### src/rtl/sar_search_ctrl_if.sv
// Handshake bundle between the SAR search controller and its environment
// (start request, comparator flags in, trial/result/status out).
interface sar_search_ctrl_if #(
    parameter int WIDTH = 4
);
    localparam int SW = $clog2(WIDTH) + 1;

    logic             start;
    logic             aeqb;
    logic             agtb;
    logic             altb;
    logic [WIDTH-1:0] trial;
    logic             busy;
    logic             done;
    logic             found;
    logic             error;
    logic [WIDTH-1:0] result;
    logic [SW-1:0]    steps;

    // Controller side: consumes start and comparator flags, drives trial and status.
    modport master (
        input  start, aeqb, agtb, altb,
        output trial, busy, done, found, error, result, steps
    );

    // Environment side: requester plus the comparator that sees trial on its B input.
    modport slave (
        output start, aeqb, agtb, altb,
        input  trial, busy, done, found, error, result, steps
    );
endinterface

### src/rtl/sar_search_ctrl.sv
// Successive-approximation search over an external magnitude comparator, one probe per clock.
// Optional feature: define SAR_SEARCH_EARLY_EXIT_EN to stop on the first aeqb probe.
module sar_search_ctrl #(
    parameter int WIDTH = 4
) (
    input  logic                  clk,
    input  logic                  rst_n,
    sar_search_ctrl_if.master     sar
);
    localparam int SW = $clog2(WIDTH) + 1;
    localparam int KW = (WIDTH > 1) ? $clog2(WIDTH) : 1;

    localparam logic [WIDTH-1:0] MSB_TRIAL = {1'b1, {(WIDTH-1){1'b0}}};
    localparam logic [KW-1:0]    K_START   = KW'(WIDTH - 1);
    localparam logic [KW-1:0]    K_ONE     = KW'(1);
    localparam logic [SW-1:0]    STEP_ONE  = SW'(1);

    typedef enum logic {
        IDLE  = 1'b0,
        PROBE = 1'b1
    } state_t;

    state_t           state_q, state_n;
    logic [WIDTH-1:0] trial_q, trial_n;
    logic [WIDTH-1:0] result_q, result_n;
    logic [KW-1:0]    k_q, k_n;
    logic [SW-1:0]    steps_q, steps_n;
    logic             found_q, found_n;
    logic             error_q, error_n;
    logic             done_q, done_n;
    logic [WIDTH-1:0] probe_next;
    logic             flags_onehot;

    assign flags_onehot = ( sar.aeqb & ~sar.agtb & ~sar.altb) |
                          (~sar.aeqb &  sar.agtb & ~sar.altb) |
                          (~sar.aeqb & ~sar.agtb &  sar.altb);

    always_ff @(posedge clk or negedge rst_n) begin
        if (!rst_n) begin
            state_q  <= IDLE;
            trial_q  <= '0;
            result_q <= '0;
            k_q      <= '0;
            steps_q  <= '0;
            found_q  <= 1'b0;
            error_q  <= 1'b0;
            done_q   <= 1'b0;
        end else begin
            state_q  <= state_n;
            trial_q  <= trial_n;
            result_q <= result_n;
            k_q      <= k_n;
            steps_q  <= steps_n;
            found_q  <= found_n;
            error_q  <= error_n;
            done_q   <= done_n;
        end
    end

    always_comb begin
        state_n    = state_q;
        trial_n    = trial_q;
        result_n   = result_q;
        k_n        = k_q;
        steps_n    = steps_q;
        found_n    = found_q;
        error_n    = error_q;
        done_n     = 1'b0;
        probe_next = trial_q;

        unique case (state_q)
            IDLE: begin
                if (sar.start) begin
                    trial_n = MSB_TRIAL;
                    k_n     = K_START;
                    steps_n = '0;
                    found_n = 1'b0;
                    error_n = 1'b0;
                    state_n = PROBE;
                end
            end

            PROBE: begin
                steps_n = steps_q + STEP_ONE;
                if (!flags_onehot) begin
                    error_n  = 1'b1;
                    found_n  = 1'b0;
                    result_n = trial_q;
                    done_n   = 1'b1;
                    state_n  = IDLE;
                end
`ifdef SAR_SEARCH_EARLY_EXIT_EN
                else if (sar.aeqb) begin
                    result_n = trial_q;
                    found_n  = 1'b1;
                    done_n   = 1'b1;
                    state_n  = IDLE;
                end
`endif
                else begin
                    // A below the trial means bit k overshoots; equality keeps it (A >= trial).
                    if (sar.altb) begin
                        probe_next[k_q] = 1'b0;
                    end
                    if (k_q == '0) begin
                        result_n = probe_next;
                        found_n  = 1'b1;
                        done_n   = 1'b1;
                        state_n  = IDLE;
                    end else begin
                        trial_n              = probe_next;
                        trial_n[k_q - K_ONE] = 1'b1;
                        k_n                  = k_q - K_ONE;
                    end
                end
            end

            default: state_n = IDLE;
        endcase
    end

    assign sar.trial  = trial_q;
    assign sar.busy   = (state_q == PROBE);
    assign sar.done   = done_q;
    assign sar.found  = found_q;
    assign sar.error  = error_q;
    assign sar.result = result_q;
    assign sar.steps  = steps_q;
endmodule

### src/flat_wrapper.sv
// flat-port wrapper written by rule: the top's interface ports become plain ports
module sar_search_ctrl_flat 
#(
    parameter int WIDTH = 4
)
  (clk, rst_n, sar_start, sar_aeqb, sar_agtb, sar_altb, sar_trial, sar_busy, sar_done, sar_found, sar_error, sar_result, sar_steps);
  sar_search_ctrl_if #(.WIDTH(WIDTH)) sar_i ();
  input  logic clk;
  input  logic rst_n;
  input wire logic [$bits(sar_i.start)-1:0] sar_start;
  input wire logic [$bits(sar_i.aeqb)-1:0] sar_aeqb;
  input wire logic [$bits(sar_i.agtb)-1:0] sar_agtb;
  input wire logic [$bits(sar_i.altb)-1:0] sar_altb;
  output wire logic [$bits(sar_i.trial)-1:0] sar_trial;
  output wire logic [$bits(sar_i.busy)-1:0] sar_busy;
  output wire logic [$bits(sar_i.done)-1:0] sar_done;
  output wire logic [$bits(sar_i.found)-1:0] sar_found;
  output wire logic [$bits(sar_i.error)-1:0] sar_error;
  output wire logic [$bits(sar_i.result)-1:0] sar_result;
  output wire logic [$bits(sar_i.steps)-1:0] sar_steps;
  assign sar_i.start = sar_start;
  assign sar_i.aeqb = sar_aeqb;
  assign sar_i.agtb = sar_agtb;
  assign sar_i.altb = sar_altb;
  assign sar_trial = sar_i.trial;
  assign sar_busy = sar_i.busy;
  assign sar_done = sar_i.done;
  assign sar_found = sar_i.found;
  assign sar_error = sar_i.error;
  assign sar_result = sar_i.result;
  assign sar_steps = sar_i.steps;
  sar_search_ctrl #(.WIDTH(WIDTH)) u_core (.clk(clk), .rst_n(rst_n), .sar(sar_i));
endmodule
### config.mk
export PLATFORM = ihp-sg13g2
export DESIGN_NAME = sar_search_ctrl_flat
export DESIGN_NICKNAME = d
export VERILOG_FILES = /design/src/rtl/sar_search_ctrl_if.sv /design/src/rtl/sar_search_ctrl.sv /design/src/flat_wrapper.sv
export SDC_FILE = /design/constraint.sdc
export NUM_CORES = 1
export LEC_CHECK = 0
export ABC_CLOCK_PERIOD_IN_PS = 1500
export BUFFER_PORTS_ARGS = -buffer_cell sg13g2_buf_4
export CORE_AREA = 20 20 83 86
export CTS_CLUSTER_SIZE = 6
export DETAILED_ROUTE_END_ITERATION = 16
export DIE_AREA = 0 0 103 106
export GPL_TIMING_DRIVEN = 0
export PLACE_DENSITY_LB_ADDON = 0.1
export RECOVER_POWER = 50
export SLEW_MARGIN = 20
export SYNTH_ARGS = -nofsm -noshare
export SYNTH_HDL_FRONTEND = slang
export SYNTH_SLANG_ARGS = --single-unit
export TNS_END_PERCENT = 30
### constraint.sdc
create_clock -name clk -period 1.5 [get_ports clk]
set_input_delay 0.075 -clock clk [delete_from_list [all_inputs] [get_ports clk]]
set_output_delay 0.075 -clock clk [all_outputs]
set_load 0.005 [all_outputs]
* Yosys cells after proc, flatten, opt, wreduce, memory -nomap -nowiden
Index checks and enable logic that the tools add are counted.
Cells by class: multiply operators 0, $lt $le $gt $ge 4, div/mod/pow operators 0, equal/unequal tests 6, shifts and indexed selects 0, multiplexer cells 32, reduce and logical (&&, ||, !) cells 7, bitwise gates (word level) 15, add/sub/neg operators 2
Operator list (count):
- 4-bit 2-to-1 mux | 8
- 1-bit 2-to-1 mux | 12
- 2-bit inequality test, second input constant | 5
- 4-bit case mux with 2 select lines | 1
- 1-bit bitwise AND | 6
- 2-bit by 3-bit less-than comparator with 1-bit output, second input constant | 2
- 2-bit 2-to-1 mux | 3
- 1-bit case mux with 2 select lines | 3
- 3-bit case mux with 2 select lines | 1
- 2-bit AND reduction | 3
- 4-bit bitwise AND | 1
- 1-bit demux with 2-bit select | 2
- 2-bit by 1-bit >= comparator with 1-bit output, second input constant | 2
- 1-bit NOT | 4
- 4-bit NOT | 1
- 4-bit OR | 1
- 2-bit case mux with 2 select lines | 1
- 3-bit by 1-bit adder with 3-bit output, second input constant | 1
- 3-bit 2-to-1 mux | 1
- 3-bit inequality test, second input constant | 1
- 3-bit AND reduction | 1
- 1-bit logical AND | 2
- 2-bit logical NOT | 1
- 1-bit OR | 2
- 2-bit by 1-bit subtractor with 2-bit output, second input constant | 1
Word-level totals: memory bits (read-only) 0, logic and storage cells 74, bits in registers 17, bits of input ports 6, memories kept 0, output and inout port bits 15, RAM bits 0, latch bits 0

* Logic depth before layout (Yosys ltp)
depth in word-level cells 13, depth in mapped cells 5

* Least setup slack after synthesis
No wires, ideal clock.
kind register to register, start reg u_core.k_q[0], end reg u_core.result_q[3] (netlist: u_core.sar.result[3]), setup time 0.122 ns, clock period less this slack 0.821 ns, data arrival time 0.699 ns, slack 0.679 ns, cell stages (with the launch flop) 5, cells stage by stage dfrbpq_1 inv_1 nand2_1 a21oi_2 mux2_1
On the way: word-level cells in the longest chain between the ends 11, elaborated cells between the ends (all ways) 15, classes of those cells order compare (2); eq/ne (1); mux (7); bitwise (2); reduce/logical (3)
RTL lines:
- from (decl) | RTL line sar_search_ctrl.sv:26 | logic [KW-1:0] k_q, k_n;
- from (signal assigned) | RTL line sar_search_ctrl.sv:52 | k_q <= k_n;
- 2-bit by 3-bit less-than comparator with 1-bit output (not written as such) or 2-bit by 1-bit >= comparator with 1-bit output (tied branches) | RTL line sar_search_ctrl.sv:103 | probe_next[k_q] = 1'b0;
- 1-bit logical AND (not written as such) | RTL line sar_search_ctrl.sv:103
- 1-bit 2-to-1 mux (not written as such) | RTL line sar_search_ctrl.sv:103
- 1-bit demux with 2-bit select | RTL line sar_search_ctrl.sv:103
- 4-bit NOT (no line)
- 4-bit bitwise AND (no line)
- 4-bit 2-to-1 mux | RTL line sar_search_ctrl.sv:102 | if (sar.altb) begin
- 4-bit 2-to-1 mux | RTL line sar_search_ctrl.sv:85 | if (!flags_onehot) begin
- 4-bit 2-to-1 mux | RTL line sar_search_ctrl.sv:71 | unique case (state_q)
- 4-bit 2-to-1 mux | RTL line sar_search_ctrl.sv:105 | if (k_q == '0) begin
- 4-bit 2-to-1 mux | RTL line sar_search_ctrl.sv:85
- to (signal assigned) | RTL line sar_search_ctrl.sv:51 | result_q <= result_n;
- to (decl) | RTL line sar_search_ctrl.sv:25 | logic [WIDTH-1:0] result_q, result_n;
Parallel ways exist; a longest one is shown, timed or not. The select of a mux whose other input is x is not followed. A chain may end at the register's enable or synchronous reset.

* Worst setup path after layout
start reg u_core.k_q[0], end reg u_core.result_q[2] (netlist: u_core.sar.result[2])
Same word-level chain as after synthesis.

==> results.cfg <==
[finish]
area_growth_pct = 24.8
finalNetCount = 125
final_cells = 120
drive_above_1_share_pct = 11.7
n_antenna_cell = 0

[cts]
htree_levels = 2
post_cts.repair.setup_buffers = 0
cts_buffer_depth = 2
insertion_delay_ps = 180
cts_made_buffers = 5
clkTransAtPathRegs_ps = 50
cts.sinks = 17
cts_root_buffer = buf_2
postCtsResizedCells = 0
cts_tree = done
hold_buffers = 0

[synth]
synth_most_common_cell = dfrbpq_1
netlist_area_sq_mm = 0.00152
ys_seq_elements = 17
syn_inst = 87
ys_top_cells_by_area = dfrbpq_1 55%, a21oi_1 6.6%, mux2_1 4.8%, o21ai_1 4.2%, inv_1 3.6%
ys.warnings.count = 1
synthTopCellsByCount = 17 x dfrbpq_1, 11 x a21oi_1, 10 x inv_1
syn_avg_cell_area_sq_um = 17.4
ys_types = 24
synth_nets = 93
yosysTopAreaCellShare_pct = 55.0
synth-seq-area-share_pct = 55.0
yosys.area.top_type = dfrbpq_1
ys.flop_type = dfrbpq_1

[die]
nWellTaps = 0
io_pins = 21
die_x_um = 103
die_height_um = 106
start_util_pct = 40.1
coreArea_sq_mm = 0.00377
die_area_sq_mm = 0.0109
rows = 16

[setup_path]
timing.rr.end = u_core.sar.result[2]
arrival_ps = 1110
r2r_start = u_core.k_q[0]
critPathKind = flip-flop to flip-flop
crit_fanout = 8
start_kind = flip-flop
reg2reg_slack_ps = 460
cp_data_required_time_ps = 1570
rr_worst_depth = 5
path_buf_inv = 2
timing.critical_path.max_delay_family = multiplexers
path_cells = buf_1, inv_1, nand2_1, a21oi_2, mux2_1
critPathSlowestCell = mux2_1
slowest_delay_ps = 210
critPathCaptureType = flip-flop

[routing]
drt_iter0_markers = 57
viasPerCell = 5.68
ant_nets = 0
drc = 0
dr_total_vias = 682
drt-total-wl_um = 2820
avgRoutedWirePerCell_um = 23.5
drt-pass1-iter-count = 4

[power]
p_sw_mw = 0.405
leakagePower_nw = 124
pwr-share-comb_pct = 31.4
swShare_pct = 25.6
p_seq_share_pct = 57.6
internal_power_mw = 1.18
power_density_mw_per_mm2 = 837
p_clk_share_pct = 11.0
ir_worst_vdd_uv = 4140

[global_route]
grt.overflow.total = 0
antenna_found_initial = 0
track_usage_pct = 4.07
grt_pass1_wl_um = 4650
gr-max-usage-layer = Metal2
grt_pass1_vias = 757
metal3_usage_pct = 6.88
use_metal2_pct = 9.84
grt.metal4_usage_pct = 0
grt_max_degree = 9

[timing]
finalSetupViolations = 0
fin_crit_sh_pct = 69.2
fin_crit_ps = 1040
skew_ps = 4.28
finalHoldViolations = 0
relSlewSlack_pct = 90.8
worst_pin_slew_ps = 230
drv_slew = 0
setup_tns_ps = 0
clock.fmax_mhz = 964
rsz0062_at_grt = false
fanout_violations = 0

[place]
dp_hpwl_um = 2170
port_buffers = 20
dp_cells = 112
globalplace.congestion = 0.491

[outcome]
status = finished, final reports clean

[min_path]
holdCritPathClass = primary input to asynchronous set/reset pin

[run]
max_cap_viol_count = 0
==> worst max path at each step <==
stage                     slack, ps  cells after the start           from                    to
after floorplan                 680                      4  u_core.k_q[0]  u_core.sar.result[3]
after global placement          540                      4  u_core.k_q[1]  u_core.sar.result[2]
after detailed placement        460                      5  u_core.k_q[0]  u_core.sar.result[3]
after CTS                       460                      5  u_core.k_q[0]  u_core.sar.result[3]
after global routing            370                      5  u_core.k_q[0]  u_core.sar.result[0]
final                           460                      5  u_core.k_q[0]  u_core.sar.result[2]
==> layout by cell type (no fill, tap or decap) <==
cell / n
dlygate4sd2_1: 13
mux2_1: 4
and2_1: 2
nand2b_1: 3
buf_4: 6
buf_1: 7
nand2_1: 7
a221oi_1: 1
buf_8: 1
nand3_1: 2
nor2_1: 6
nand4_1: 2
a21oi_1: 11
o21ai_1: 7
xnor2_1: 1
mux2_2: 1
inv_1: 14
nor3_1: 1
a22oi_1: 3
dfrbpq_1: 17
nand3b_1: 1
xor2_1: 2
and4_1: 1
buf_2: 5
a21oi_2: 1
nor2b_1: 1
==> sequential cells by signal, indices dropped and copies added, names as in the netlist <==
signal             count
u_core.k_q             2
u_core.sar.busy        1
u_core.sar.done        1
u_core.sar.error       1
u_core.sar.found       1
u_core.sar.result      4
u_core.sar.steps       3
u_core.sar.trial       4
==> stage by stage <==
| stage | setup slack [ps] | instance area (sq um) | util (%) | power (mW) | hold slack (ps) |
|---|---|---|---|---|---|
| detailed placement | 463 | 1840 | 48.8 | 1.47 | 256 |
| global route | 373 | 1890 | 50.1 | 1.70 | 66.7 |
| finish | 463 | 1890 | 50.1 | 1.58 | 91.6 |
| global placement | 543 | 1810 | 47.8 | 1.44 | 288 |
| CTS | 455 | 1900 | 50.4 | 1.64 | 56.6 |
| floorplan | 679 | 1520 | - | 1.19 | 172 |
==> final cells by class <==
class	instances	area [sq um]
Buffer	2	30.8
Clock buffer	5	45.4
Clock inverter	3	16.3
Fill cell	237	1880
Inverter	11	59.9
Multi-Input combinational cell	57	586
Sequential cell	17	833
Timing Repair Buffer	25	319
==> layer usage <==
layer   vias to the layer above  wire length (um)
Metal1                      374                 -
Metal4                        0                12
Metal3                        2              1340
Metal2                      306              1470
Metal5                        -                 0
==> cells by family after synthesis <==
family	Yosys count	share of synthesized area [%]
compound gates	23	14.8
xor+xnor	3	2.87
buf+inv	13	6.35
flops	17	55.0
mux	5	6.11
simple gates	26	14.9
==> power by group through the flow <==
stage	Clock, mW	Sequential (mW)	Combinational, mW
after detailed placement	0	0.939	0.527
after CTS	0.183	0.928	0.533
after global placement	0	0.943	0.498
after global routing	0.204	0.930	0.562
after floorplan	0	0.929	0.258
final	0.174	0.911	0.497
No activity file was read; power rests on OpenSTA's default activity.
